--- src/rtl/iqueue_arbiter_if.sv ---
// Queue-side (empty/data/pop/flush) and issue-side (valid/data/qid/ready/busy) bundle for
// iqueue_arbiter; i_hi_prio is present only when IQUEUE_ARB_PRIO_EN is defined.
`ifndef COE_WIDTH
`define COE_WIDTH 32
`endif

interface iqueue_arbiter_if #(
   parameter int unsigned NUM_Q  = 4,
   parameter int unsigned DWIDTH = `COE_WIDTH,
   parameter int unsigned QW     = $clog2(NUM_Q)
);
   logic [NUM_Q-1:0]        i_empty;
   logic [NUM_Q*DWIDTH-1:0] i_data;
   logic [NUM_Q-1:0]        o_pop;
   logic                    i_flush;
   logic                    o_valid;
   logic [DWIDTH-1:0]       o_data;
   logic [QW-1:0]           o_qid;
   logic                    i_ready;
   logic                    o_busy;
`ifdef IQUEUE_ARB_PRIO_EN
   logic [NUM_Q-1:0]        i_hi_prio;
`endif

   // master: the arbiter itself; slave: queues plus issue consumer.
   modport master (
`ifdef IQUEUE_ARB_PRIO_EN
      input  i_hi_prio,
`endif
      input  i_empty, i_data, i_flush, i_ready,
      output o_pop, o_valid, o_data, o_qid, o_busy
   );

   modport slave (
`ifdef IQUEUE_ARB_PRIO_EN
      output i_hi_prio,
`endif
      output i_empty, i_data, i_flush, i_ready,
      input  o_pop, o_valid, o_data, o_qid, o_busy
   );
endinterface

--- src/rtl/iqueue_arbiter.sv ---
// Round-robin drain of NUM_Q BRAM-backed queues into one issue port with credit-limited buffering.
// Optional IQUEUE_ARB_PRIO_EN adds a high-priority class searched before the normal class.
`ifndef COE_WIDTH
`define COE_WIDTH 32
`endif
`ifndef COMMON_BRAM_DELAY
`define COMMON_BRAM_DELAY 2
`endif

module iqueue_arbiter #(
   parameter int unsigned NUM_Q             = 4,
   parameter int unsigned DWIDTH            = `COE_WIDTH,
   parameter int unsigned COMMON_BRAM_DELAY = `COMMON_BRAM_DELAY,
   parameter int unsigned QW                = $clog2(NUM_Q),
   parameter int unsigned OBUF_DEPTH        = COMMON_BRAM_DELAY + 2
) (
   input logic              clk,
   input logic              rst_n,
   iqueue_arbiter_if.master bus
);
   localparam int unsigned D  = COMMON_BRAM_DELAY;
   localparam int unsigned CW = $clog2(OBUF_DEPTH + 1);
   localparam int unsigned AW = (OBUF_DEPTH > 1) ? $clog2(OBUF_DEPTH) : 1;

   logic [QW-1:0]     rr_ptr;
   logic [CW-1:0]     inflight_cnt;
   logic [CW-1:0]     obuf_cnt;
   logic [D-1:0]      pipe_v;
   logic [QW-1:0]     pipe_q [D];
   logic [AW-1:0]     wr_ptr;
   logic [AW-1:0]     rd_ptr;
   logic [DWIDTH-1:0] obuf_data [OBUF_DEPTH];
   logic [QW-1:0]     obuf_qid  [OBUF_DEPTH];

   logic [NUM_Q-1:0]  hi_prio;
   logic [NUM_Q-1:0]  req_hi;
   logic [NUM_Q-1:0]  req_lo;
   logic [QW:0]       idx;
   logic [QW-1:0]     grant_q;
   logic              grant_any;
   logic              credit;
   logic              pop_ok;
   logic              exit_v;
   logic [QW-1:0]     exit_q;
   logic              wr_en;
   logic              rd_en;
   logic [DWIDTH-1:0] wr_data;

`ifdef IQUEUE_ARB_PRIO_EN
   assign hi_prio = bus.i_hi_prio;
`else
   assign hi_prio = '0;
`endif

   assign req_hi = ~bus.i_empty & hi_prio;
   assign req_lo = ~bus.i_empty & ~hi_prio;

   // Descending scans so the lowest offset from rr_ptr wins; the high class overrides the low one.
   always_comb begin
      grant_q   = rr_ptr;
      grant_any = 1'b0;
      idx       = '0;
      for (int k = int'(NUM_Q) - 1; k >= 0; k--) begin
         idx = {1'b0, rr_ptr} + (QW+1)'(k);
         if (idx >= (QW+1)'(NUM_Q)) idx = idx - (QW+1)'(NUM_Q);
         if (req_lo[idx[QW-1:0]]) begin
            grant_q   = idx[QW-1:0];
            grant_any = 1'b1;
         end
      end
      for (int k = int'(NUM_Q) - 1; k >= 0; k--) begin
         idx = {1'b0, rr_ptr} + (QW+1)'(k);
         if (idx >= (QW+1)'(NUM_Q)) idx = idx - (QW+1)'(NUM_Q);
         if (req_hi[idx[QW-1:0]]) begin
            grant_q   = idx[QW-1:0];
            grant_any = 1'b1;
         end
      end
   end

   // A dequeue in the same cycle is deliberately not credited back.
   assign credit = ({1'b0, inflight_cnt} + {1'b0, obuf_cnt}) < (CW+1)'(OBUF_DEPTH);
   assign pop_ok = rst_n && !bus.i_flush && credit && grant_any;

   always_comb begin
      bus.o_pop = '0;
      if (pop_ok) bus.o_pop[grant_q] = 1'b1;
   end

   assign exit_v = pipe_v[D-1];
   assign exit_q = pipe_q[D-1];

   always_comb begin
      wr_data = '0;
      for (int q = 0; q < int'(NUM_Q); q++) begin
         if (exit_q == QW'(q)) wr_data = bus.i_data[q*DWIDTH +: DWIDTH];
      end
   end

   assign bus.o_valid = (obuf_cnt != '0);
   assign wr_en       = exit_v && !bus.i_flush;
   assign rd_en       = bus.o_valid && bus.i_ready;
   assign bus.o_data  = bus.o_valid ? obuf_data[rd_ptr] : '0;
   assign bus.o_qid   = bus.o_valid ? obuf_qid[rd_ptr] : '0;
   assign bus.o_busy  = (inflight_cnt != '0) || (obuf_cnt != '0);

   always_ff @(posedge clk or negedge rst_n) begin
      if (!rst_n) begin
         rr_ptr       <= '0;
         inflight_cnt <= '0;
         obuf_cnt     <= '0;
         wr_ptr       <= '0;
         rd_ptr       <= '0;
         pipe_v       <= '0;
         for (int s = 0; s < int'(D); s++) pipe_q[s] <= '0;
      end else begin
         if (pop_ok) rr_ptr <= (grant_q == QW'(NUM_Q - 1)) ? '0 : grant_q + 1'b1;
         for (int s = int'(D) - 1; s > 0; s--) begin
            pipe_v[s] <= pipe_v[s-1];
            pipe_q[s] <= pipe_q[s-1];
         end
         pipe_v[0] <= pop_ok;
         pipe_q[0] <= grant_q;
         if (bus.i_flush) begin
            inflight_cnt <= '0;
            obuf_cnt     <= '0;
            wr_ptr       <= '0;
            rd_ptr       <= '0;
            pipe_v       <= '0;
         end else begin
            inflight_cnt <= inflight_cnt + CW'(pop_ok) - CW'(exit_v);
            if (wr_en && !rd_en) obuf_cnt <= obuf_cnt + 1'b1;
            else if (!wr_en && rd_en) obuf_cnt <= obuf_cnt - 1'b1;
            if (wr_en) wr_ptr <= (wr_ptr == AW'(OBUF_DEPTH - 1)) ? '0 : wr_ptr + 1'b1;
            if (rd_en) rd_ptr <= (rd_ptr == AW'(OBUF_DEPTH - 1)) ? '0 : rd_ptr + 1'b1;
         end
      end
   end

   // Storage only; validity is tracked by obuf_cnt so no reset is needed.
   always_ff @(posedge clk) begin
      if (wr_en) begin
         obuf_data[wr_ptr] <= wr_data;
         obuf_qid[wr_ptr]  <= exit_q;
      end
   end

   obuf_no_overflow: assert property (@(posedge clk) disable iff (!rst_n)
      !(wr_en && obuf_cnt == CW'(OBUF_DEPTH)));

endmodule

--- src/flat_wrapper.sv ---
// flat-port wrapper written by rule: the top's interface ports become plain ports
module iqueue_arbiter_flat 
#(
   parameter int unsigned NUM_Q             = 4,
   parameter int unsigned DWIDTH            = `COE_WIDTH,
   parameter int unsigned COMMON_BRAM_DELAY = `COMMON_BRAM_DELAY,
   parameter int unsigned QW                = $clog2(NUM_Q),
   parameter int unsigned OBUF_DEPTH        = COMMON_BRAM_DELAY + 2
)
  (clk, rst_n, bus_i_empty, bus_i_data, bus_i_flush, bus_i_ready, bus_o_pop, bus_o_valid, bus_o_data, bus_o_qid, bus_o_busy);
  iqueue_arbiter_if #(.NUM_Q(NUM_Q), .DWIDTH(DWIDTH), .QW(QW)) bus_i ();
  input logic clk;
  input logic rst_n;
  input wire logic [$bits(bus_i.i_empty)-1:0] bus_i_empty;
  input wire logic [$bits(bus_i.i_data)-1:0] bus_i_data;
  input wire logic [$bits(bus_i.i_flush)-1:0] bus_i_flush;
  input wire logic [$bits(bus_i.i_ready)-1:0] bus_i_ready;
  output wire logic [$bits(bus_i.o_pop)-1:0] bus_o_pop;
  output wire logic [$bits(bus_i.o_valid)-1:0] bus_o_valid;
  output wire logic [$bits(bus_i.o_data)-1:0] bus_o_data;
  output wire logic [$bits(bus_i.o_qid)-1:0] bus_o_qid;
  output wire logic [$bits(bus_i.o_busy)-1:0] bus_o_busy;
  assign bus_i.i_empty = bus_i_empty;
  assign bus_i.i_data = bus_i_data;
  assign bus_i.i_flush = bus_i_flush;
  assign bus_i.i_ready = bus_i_ready;
  assign bus_o_pop = bus_i.o_pop;
  assign bus_o_valid = bus_i.o_valid;
  assign bus_o_data = bus_i.o_data;
  assign bus_o_qid = bus_i.o_qid;
  assign bus_o_busy = bus_i.o_busy;
  iqueue_arbiter #(.NUM_Q(NUM_Q), .DWIDTH(DWIDTH), .COMMON_BRAM_DELAY(COMMON_BRAM_DELAY), .QW(QW), .OBUF_DEPTH(OBUF_DEPTH)) u_core (.clk(clk), .rst_n(rst_n), .bus(bus_i));
endmodule
--- config.mk ---
export PLATFORM = ihp-sg13g2
export DESIGN_NAME = iqueue_arbiter_flat
export DESIGN_NICKNAME = d
export VERILOG_FILES = /design/src/rtl/iqueue_arbiter_if.sv /design/src/rtl/iqueue_arbiter.sv /design/src/flat_wrapper.sv
export SDC_FILE = /design/constraint.sdc
export NUM_CORES = 1
export LEC_CHECK = 0
export ABC_AREA = 0
export BUFFER_PORTS_ARGS = -buffer_cell sg13g2_buf_2
export CORE_MARGIN = 35
export CORE_UTILIZATION = 51
export CTS_BUF_LIST = sg13g2_buf_8
export DETAILED_ROUTE_END_ITERATION = 10
export PLACE_DENSITY = 0.79
export SLEW_MARGIN = 20
export SYNTH_ARGS = -nofsm -noshare
export SYNTH_HDL_FRONTEND = slang
export SYNTH_SLANG_ARGS = --single-unit
--- constraint.sdc ---
create_clock -name clk -period 0.97 [get_ports clk]
set_clock_uncertainty 0.05 [all_clocks]
set_input_delay 0 -clock clk [delete_from_list [all_inputs] [get_ports clk]]
set_output_delay 0 -clock clk [all_outputs]
set_load 0.02 [all_outputs]
# Yosys cells after proc, flatten, opt, wreduce, memory -nomap -nowiden

Memory sizes are Yosys's and may differ from the RTL's.
Index checks and enable logic that the tools add are counted.

Eq/ne operators: 6
Reduce and logical (&&, ||, !) cells: 18
$add $sub $neg: 15
Mux-type cells: 59
Bitwise gates (word level): 1
$lt $le $gt $ge: 11

Operators by type and width:

| kind                                                       | count |
|---|---|
| two-way mux 32 bit                                         | 5 |
| two-way mux 2 bit                                          | 21 |
| two-way mux 1 bit                                          | 19 |
| binary-select mux 1 bit (select 2 bit)                     | 8 |
| less-than comparator 2 x 3 -> 1 bit, second input constant | 5 |
| two-way mux 3 bit                                          | 4 |
| equality test 2 bit, second input constant                 | 5 |
| >= comparator 3 bit, second input constant                 | 3 |
| nonzero test 3 bit                                         | 3 |
| logical AND 1 bit                                          | 8 |
| subtractor 2 x 1 -> 2 bit, second input constant           | 4 |
| adder 2 x 1 -> 2 bit, second input constant                | 3 |
| adder 2 x 2 -> 3 bit, second input constant                | 2 |
| adder 3 x 3 -> 4 bit                                       | 1 |
| less-than comparator 4 x 3 -> 1 bit, second input constant | 1 |
| two-way mux 4 bit                                          | 1 |
| inverter 4 bit                                             | 1 |
| nonzero test 2 bit                                         | 2 |
| adder 2 x 1 -> 3 bit, second input constant                | 1 |
| adder 3 x 1 -> 3 bit                                       | 1 |
| adder 3 x 1 -> 3 bit, second input constant                | 1 |
| >= comparator 2 x 3 -> 1 bit, second input constant        | 1 |
| logical NOT 1 bit                                          | 3 |
| subtractor 3 x 1 -> 3 bit                                  | 1 |
| other kinds (6)                                            | 6 |

Output and inout bits: 40
Memories: 2
Register bits after elaboration: 18
Bits in writable memories: 136
Input port bits: 136
Logic and storage cells: 120

Memory list:

| memory           | depth | width | rd ports | clocked after Yosys merged registers in | wr ports | line                 | text |
|---|---|---|---|---|---|---|---|
| u_core.obuf_data | 4     | 32    | 1        | 0                                       | 1        | iqueue_arbiter.sv:32 | `logic [DWIDTH-1:0] obuf_data [OBUF_DEPTH];` |
| u_core.obuf_qid  | 4     | 2     | 1        | 0                                       | 1        | iqueue_arbiter.sv:33 | `logic [QW-1:0] obuf_qid [OBUF_DEPTH];` |

# Longest topological paths before layout

Gate-level depths: netlist (run 1).

Depth in word-level cells: 18
Mapped depth: 8
Gate-level depth less buffers: 6

# Worst setup path after synthesis (run 1)

OpenSTA, ideal clock, no wires.

Path kind: flip-flop to flip-flop
Start point: reg u_core.pipe_q (netlist bit u_core.exit_q[0])
End point: mem u_core.obuf_data[0][10] in the netlist's numbering
Arrival: 0.826 ns
Setup slack: -0.028 ns
Data required time: 0.798 ns
Cell stages (with the launch flop): 5
Library setup time: 0.122 ns
Buffers on the path: 2
Period minus slack after synthesis: 0.998 ns
Cell sequence: dfrbpq_1 buf_8 buf_4 mux4_1 mux2_1

Longest elaborated chain between the ends: 5
Elaborated cells on any way between the ends: 8

Ends and longest elaborated chain:

| element                           | line                  | text |
|---|---|---|
| from (decl)                       | iqueue_arbiter.sv:29  | `logic [QW-1:0] pipe_q [D];` |
| from (signal, indexed assignment) | iqueue_arbiter.sv:120 | `pipe_q[s] <= pipe_q[s-1];` |
| logical NOT 2 bit                 | iqueue_arbiter.sv:96  | `if (exit_q == QW'(q)) wr_data = bus.i_data[q*DWIDTH +: DWIDTH];` |
| two-way mux 32 bit (3 in a row)   | iqueue_arbiter.sv:96  |  |
| two-way mux 32 bit *              | iqueue_arbiter.sv:96  |  |
| to (decl)                         | iqueue_arbiter.sv:32  |  |

Every way passes the cells marked *; elsewhere a longest branch is shown, timed or not.

# Worst setup path after layout (run 1)

Start point: reg u_core.inflight_cnt[2]
End point: out bus_o_pop[1]

Longest elaborated chain between the ends: 5

Ends and longest elaborated chain:

| element                             | line                  | text |
|---|---|---|
| from (decl)                         | iqueue_arbiter.sv:26  | `logic [CW-1:0] inflight_cnt;` |
| from (signal assigned)              | iqueue_arbiter.sv:131 | `inflight_cnt <= inflight_cnt + CW'(pop_ok) - CW'(exit_v);` |
| adder 3 x 3 -> 4 bit                | iqueue_arbiter.sv:82  | `assign credit = ({1'b0, inflight_cnt} + {1'b0, obuf_cnt}) < (CW+1)'(OBUF_DEPTH);` |
| less-than comparator 4 x 3 -> 1 bit | iqueue_arbiter.sv:82  |  |
| logical AND 1 bit (2 in a row)      | iqueue_arbiter.sv:83  | `assign pop_ok = rst_n && !bus.i_flush && credit && grant_any;` |
| two-way mux 4 bit                   | iqueue_arbiter.sv:87  | `if (pop_ok) bus.o_pop[grant_q] = 1'b1;` |
| to (decl)                           | flat_wrapper.sv:18    | `output wire logic [$bits(bus_i.o_pop)-1:0] bus_o_pop;` |

Every way passes these cells.

==> flow_metrics.tcl, run 1 <==
set metrics [dict create \
    cellPowerDensity_nw_per_um2 1050 \
    fin_crit_sh_pct 123 \
    synth_top_area_share_pct 52.2 \
    fmax_ghz 0.841 \
    synth.distinct_cells 32 \
    fin_nets 1093 \
    gp_congestion 0.580 \
    worstPathRequired_ns 0.92 \
    worstPathMaxFanout 3 \
    cts_made_buffers 49 \
    finalHoldViolations 0 \
    setup_viol 179 \
    drv_fanout 1 \
    violations "max-fanout violations, negative setup slack" \
    cp-start-kind "flip-flop" \
    avgSynthCellArea_um2 27.7 \
    cts_max_path_buffers 3 \
    holdBufCountCts 3 \
    wl_per_cell_um 35.1 \
    antenna_found_initial 0 \
    crit_chain "nor2_2 -> nand4_1 -> nor2_2 -> buf_8 -> nand2b_2 -> nor2_2 -> buf_8" \
    p_leak_nw 641 \
    cp_slowest_stage_delay_ns 0.20 \
    post-dp-hpwl_um 25500 \
    synth_area_leaders "dfrbpq_1, mux4_1, mux2_1, buf_8, and2_1" \
    slew_viol_final 0 \
    dr.pass1.iters 4 \
    finalPower_mw 21.9 \
    ios 176 \
    maxCapViolations 0 \
    io_buffers 175 \
    first_global_vias 6048 \
    viasPerCell 5.76 \
    ys_seq_area_share_pct 52.2 \
    grt.total_usage_pct 7.58 \
    areaGrowthSynthToFinish_pct 44.1 \
    final_common_cell "buf_2" \
    hold_path_class "primary input to flip-flop" \
    worstMarginPinSlew_ns 0.258 \
    post-route-drc-count 0 \
    path_buf_inv 2 \
    fillerInstances 965 \
    path_clk_slew_ns 0.03 \
    clock_sinks 154 \
    status "finished with violations" \
    crit_family "simple AND/OR/NAND/NOR gates" \
    synth_area_leader_cell "dfrbpq_1" \
    synthCells 522 \
    max_slew_margin_pct 89.7 \
    die_y_um 238 \
    critPathKind "flip-flop to output port" \
    fin_cells 961 \
    crit_arrival_ns 1.14 \
    fin_ws_ns -0.219 \
    grt_max_degree 17 \
    clk_latency_ns 0.30 \
    nWellTaps 0 \
    clock_tree.root_cell "buf_8" \
    finalWirelength_um 33800 \
    initial_core_util_pct 52.9 \
    cp_slowest_cell "dfrbpq_1" \
    ir_drop_uv 19900 \
    fp.coreArea_um2 27300 \
    drt-initial-drc-count 211 \
    antenna_cells 0 \
    die_w_um 238 \
    die_area_um2 56800 \
    grt_overflow_total 0 \
    drtAntennaViolNets 0 \
    period_needed_ns 1.19 \
    postLayoutCoreUtil_pct 76.2 \
    grt_first_pass_wirelength_um 48500 \
    place_inst 873 \
    synth_area_um2 14400 \
    cp_common_cell "nor2_2" \
    vias 5533 \
    rsz0062_at_grt "yes" \
    htreeDepth 5 \
    final_cell_mix "buf_2, dfrbpq_1, mux2_1, tiehi, buf_8" \
    drive_gt1_share_pct 36.4 \
    ys_ff_latch 154 \
    worstSetupEndpointType "output port" \
    row_count 43 \
    ys_warn_count 1 \
    cts_tree "done" \
]
==> metrics by stage <==
stage	cell area, um^2	hold WS, ns	setup TNS [ns]	setup WS, ns
6_report	20800	0.0101	-15.81	-0.219
2_1_floorplan	15500	0.0301	-0.228	-0.00626
3_5_place_dp	17800	0.140	-8.91	-0.106
4_1_cts	20100	-0.0178	-14.83	-0.274
3_3_place_gp	17800	0.139	-6.89	-0.0999
5_1_grt	20800	-0.00167	-25.66	-0.330
==> worst register-to-register path: stages, from the launching register on <==
cell      delay [ns]
dfrbpq_1        0.20
nor2_2          0.06
nand4_1         0.14
nor2_2          0.11
buf_2           0.12
mux2_1          0.17
xnor2_1         0.09
nor2_1          0.07
==> path summary, 6_finish.rpt <==
| check | cells after the start | slack (ns) | startpoint | endpoint |
|---|---|---|---|---|
| setup reg to reg | 7 | -0.16 | u_core.inflight_cnt[2]$_DFF_PN0_ | u_core.inflight_cnt[2]$_DFF_PN0_ |
| min in group asynchronous | 3 | 0.38 | rst_n | u_core.inflight_cnt[1]$_DFF_PN0_ |
| hold reg to reg | 0 | 0.15 | u_core.pipe_q[3]$_DFF_PN0_ | u_core.exit_q[1]$_DFF_PN0_ |
| setup / recovery | 7 | -0.22 | u_core.inflight_cnt[2]$_DFF_PN0_ | bus_o_pop[1] |
| hold / removal | 5 | 0.01 | bus_i_empty[1] | u_core.pipe_q[2]$_DFF_PN0_ |
| max in group asynchronous | 4 | 0.16 | rst_n | u_core.pipe_v[1]$_DFF_PN0_ |
==> area by class of cell <==
cell class / count / area, um^2 / area share (%)
repair buffers: 292 / 4830 / 23.2
flip-flops and latches: 154 / 7570 / 36.3
multi-input cells: 318 / 6190 / 29.8
inverters: 6 / 54.4 / 0.262
clock buffers: 49 / 1160 / 5.55
tie cells: 136 / 987 / 4.74
clock inverters: 6 / 32.7 / 0.157
==> power by group <==
group	internal, mW	switching, mW
combinational	3.58	1.97
clock	3.71	1.95
sequential	10.2	0.456
==> state kept, by name, summed over array words and instances, names as in the netlist <==
signal	cells
u_core.rr_ptr	2
u_core.pipe_v	2
u_core.inflight_cnt	3
u_core.obuf_data	128
u_core.exit_q	2
u_core.obuf_cnt	3
u_core.wr_ptr	2
u_core.pipe_q	2
u_core.obuf_qid	8
u_core.rd_ptr	2
==> timing repair <==
action	CTS	global route
setup buffers	21	14
endpoints found under the hold margin	17	2
endpoints found under the setup margin	183	186
resized for setup	79	73
pin swaps	17	42
==> cell families after synthesis <==
logic type / Yosys count / synth area share [%]
compound gates: 18 / 1.27
xor+xnor: 10 / 1.01
buf+inv: 49 / 5.29
flops: 154 / 52.2
mux: 204 / 34.7
other cells: 1 / 0.0503
simple gates: 86 / 5.40
==> layer usage <==
| metal | up-vias | GRT usage (%) | wire length, um |
|---|---|---|---|
| Metal5 | - | 0 | 0 |
| Metal4 | 0 | 0.119 | 674 |
| Metal3 | 103 | 11.0 | 13200 |
| Metal2 | 2550 | 20.1 | 19900 |
| Metal1 | 2880 | - | - |
==> Yosys cell counts <==
cell	count
dfrbpq_1	154
mux2_1	138
mux4_1	66
and2_1	35
buf_8	21
nor2_1	18
buf_4	8
buf_1	7
buf_2	7
o21ai_1	7
a21oi_1	6
nand2_1	6
xnor2_1	6
nand3_1	5
nor2_2	4
xor2_1	4
inv_1	3
inv_2	3
nand2b_1	3
nor3_1	3
a21oi_2	2
a22oi_1	2
nand4_1	2
nor2b_1	2
or2_1	2
or3_1	2
a221oi_1	1
and3_1	1
nand3b_1	1
nor4_2	1
or4_1	1
tiehi	1
Note: power is estimated with default switching activity, not from simulation.
==> inputs of run 2 (changes only) <==
--- a/config.mk
+++ b/config.mk
@@ -12,6 +12,7 @@
 export CTS_BUF_LIST = sg13g2_buf_8
 export DETAILED_ROUTE_END_ITERATION = 10
 export PLACE_DENSITY = 0.79
+export SKIP_LAST_GASP = 1
 export SLEW_MARGIN = 20
 export SYNTH_ARGS = -nofsm -noshare
 export SYNTH_HDL_FRONTEND = slang
==> flow_metrics.tcl, run 2 (synthesis results as in run 1) <==
set metrics [dict create \
    fp.coreArea_um2 27300 \
    violations "max-fanout violations, negative setup slack" \
    setup_viol 174 \
    drv_fanout 1 \
    initial_core_util_pct 52.9 \
    clock_sinks 154 \
    largestRegisters "u_core.obuf_data (128), u_core.obuf_qid (8)" \
    period_needed_ns 1.21 \
    die_w_um 238 \
    ir_drop_uv 14000 \
    die_y_um 238 \
    crit_arrival_ns 1.33 \
    cp_slowest_stage_delay_ns 0.20 \
    post-dp-hpwl_um 25500 \
    die_area_um2 56800 \
    fin_ws_ns -0.240 \
    postLayoutCoreUtil_pct 76.4 \
    row_count 43 \
    ios 176 \
    drtAntennaViolNets 0 \
    io_buffers 175 \
    cp_slowest_cell "dfrbpq_2" \
    clock_tree.root_cell "buf_8" \
    place_inst 873 \
    critPathKind "flip-flop to flip-flop" \
    holdBufCountCts 3 \
    fmax_ghz 0.826 \
    p_leak_nw 638 \
    fin_crit_sh_pct 125 \
    cts_tree "done" \
    cp-start-kind "flip-flop" \
    max_slew_margin_pct 89.7 \
    worstSetupEndpointType "flip-flop" \
    hold_path_class "primary input to flip-flop" \
    drt-initial-drc-count 199 \
    wl_per_cell_um 35.2 \
    viasPerCell 5.76 \
    final_common_cell "buf_2" \
    dr.pass1.iters 4 \
    grt_max_degree 17 \
    crit_chain "inv_4 -> nand4_1 -> nor2_2 -> buf_2 -> buf_8 -> mux2_1 -> xnor2_1 -> nor2_1" \
    cellPowerDensity_nw_per_um2 1050 \
    largest_reg_flops 128 \
    finalHoldViolations 0 \
    slew_viol_final 0 \
    worstPathRequired_ns 1.09 \
    grt_first_pass_wirelength_um 48400 \
    top_register "u_core.obuf_data" \
    final_cell_mix "buf_2, dfrbpq_1, mux2_1, tiehi, buf_8" \
    clk_latency_ns 0.30 \
    htreeDepth 5 \
    path_clk_slew_ns 0.03 \
    fin_nets 1098 \
    worstMarginPinSlew_ns 0.259 \
    finalWirelength_um 34000 \
    grt_overflow_total 0 \
    areaGrowthSynthToFinish_pct 44.4 \
    antenna_cells 0 \
    antenna_found_initial 0 \
    fin_cells 966 \
    cts_made_buffers 49 \
    grt.total_usage_pct 7.57 \
    maxCapViolations 0 \
    gp_congestion 0.580 \
    worstPathMaxFanout 3 \
    status "finished with violations" \
    cts_max_path_buffers 3 \
    nWellTaps 0 \
    first_global_vias 6048 \
    drive_gt1_share_pct 36.9 \
    rsz0062_at_grt "yes" \
    vias 5561 \
    post-route-drc-count 0 \
]
[run 2: cell types whose count changed in the layout (fill, tap and decap cells not counted), sizes merged]
cell	previous run	this run
buf	338	343
[run 2: metal layers]
metal	track usage, %	vias up	wire length [um]
Metal5	0	-	0
Metal4	0.119	0	800
Metal3	11.1	118	13300
Metal2	20.1	2552	19900
Metal1	-	2891	-
[run 2: report_power, final]
group          internal [mW]  switching, mW
registers               10.2          0.451
clock network           3.71           1.94
logic                   3.58           1.99
total                   17.5           4.38
[run 2: final cells by class]
| type | count | area [um^2] |
|---|---|---|
| Clock inverter | 6 | 32.7 |
| Fill cell | 962 | 6450 |
| Sequential cell | 154 | 7570 |
| Clock buffer | 49 | 1160 |
| Tie cell | 136 | 987 |
| Timing Repair Buffer | 297 | 4840 |
| Multi-Input combinational cell | 318 | 6210 |
| Inverter | 6 | 58.1 |
[run 2: metrics by stage]
step | setup TNS [ns] | area (um^2) | total power, mW | setup slack (ns) | hold slack, ns
floorplan | -0.228 | 15500 | 13.9 | -0.00626 | 0.0301
global placement | -6.89 | 17800 | 15.3 | -0.0999 | 0.139
detailed placement | -8.91 | 17800 | 15.5 | -0.106 | 0.140
CTS | -14.87 | 20100 | 21.5 | -0.274 | -0.0178
global route | -25.58 | 20900 | 22.6 | -0.324 | 0.00649
finish | -16.14 | 20900 | 21.9 | -0.240 | 0.0144
[run 2: what timing repair did]
action	in CTS	in global routing
resized for setup	76	80
endpoints found under the hold margin	17	1
setup buffers	21	19
setup endpoints to repair	183	186
pin swaps	17	41
[run 2: final timing paths]
path | slack, ns | endpoint | startpoint | depth (start not counted)
worst max-delay path | -0.24 | u_core.inflight_cnt[2]$_DFF_PN0_ | u_core.obuf_cnt[2]$_DFFE_PN0P_ | 8
worst min-delay path | 0.01 | u_core.pipe_v[0]$_DFF_PN0_ | rst_n | 5
worst max register to register | -0.24 | u_core.inflight_cnt[2]$_DFF_PN0_ | u_core.obuf_cnt[2]$_DFFE_PN0P_ | 8
worst min register to register | 0.15 | u_core.exit_q[1]$_DFF_PN0_ | u_core.pipe_q[3]$_DFF_PN0_ | 0
max in group asynchronous | 0.16 | u_core.inflight_cnt[2]$_DFF_PN0_ | rst_n | 4
min in group asynchronous | 0.38 | u_core.inflight_cnt[0]$_DFF_PN0_ | rst_n | 3
[run 2: critical path, delay by kind of cell, from the launching register on]
family        cells  cell delay, ns
simple gates      3            0.36
buf+inv           3            0.21
flops             1            0.20
mux               1            0.16
xor+xnor          1            0.11
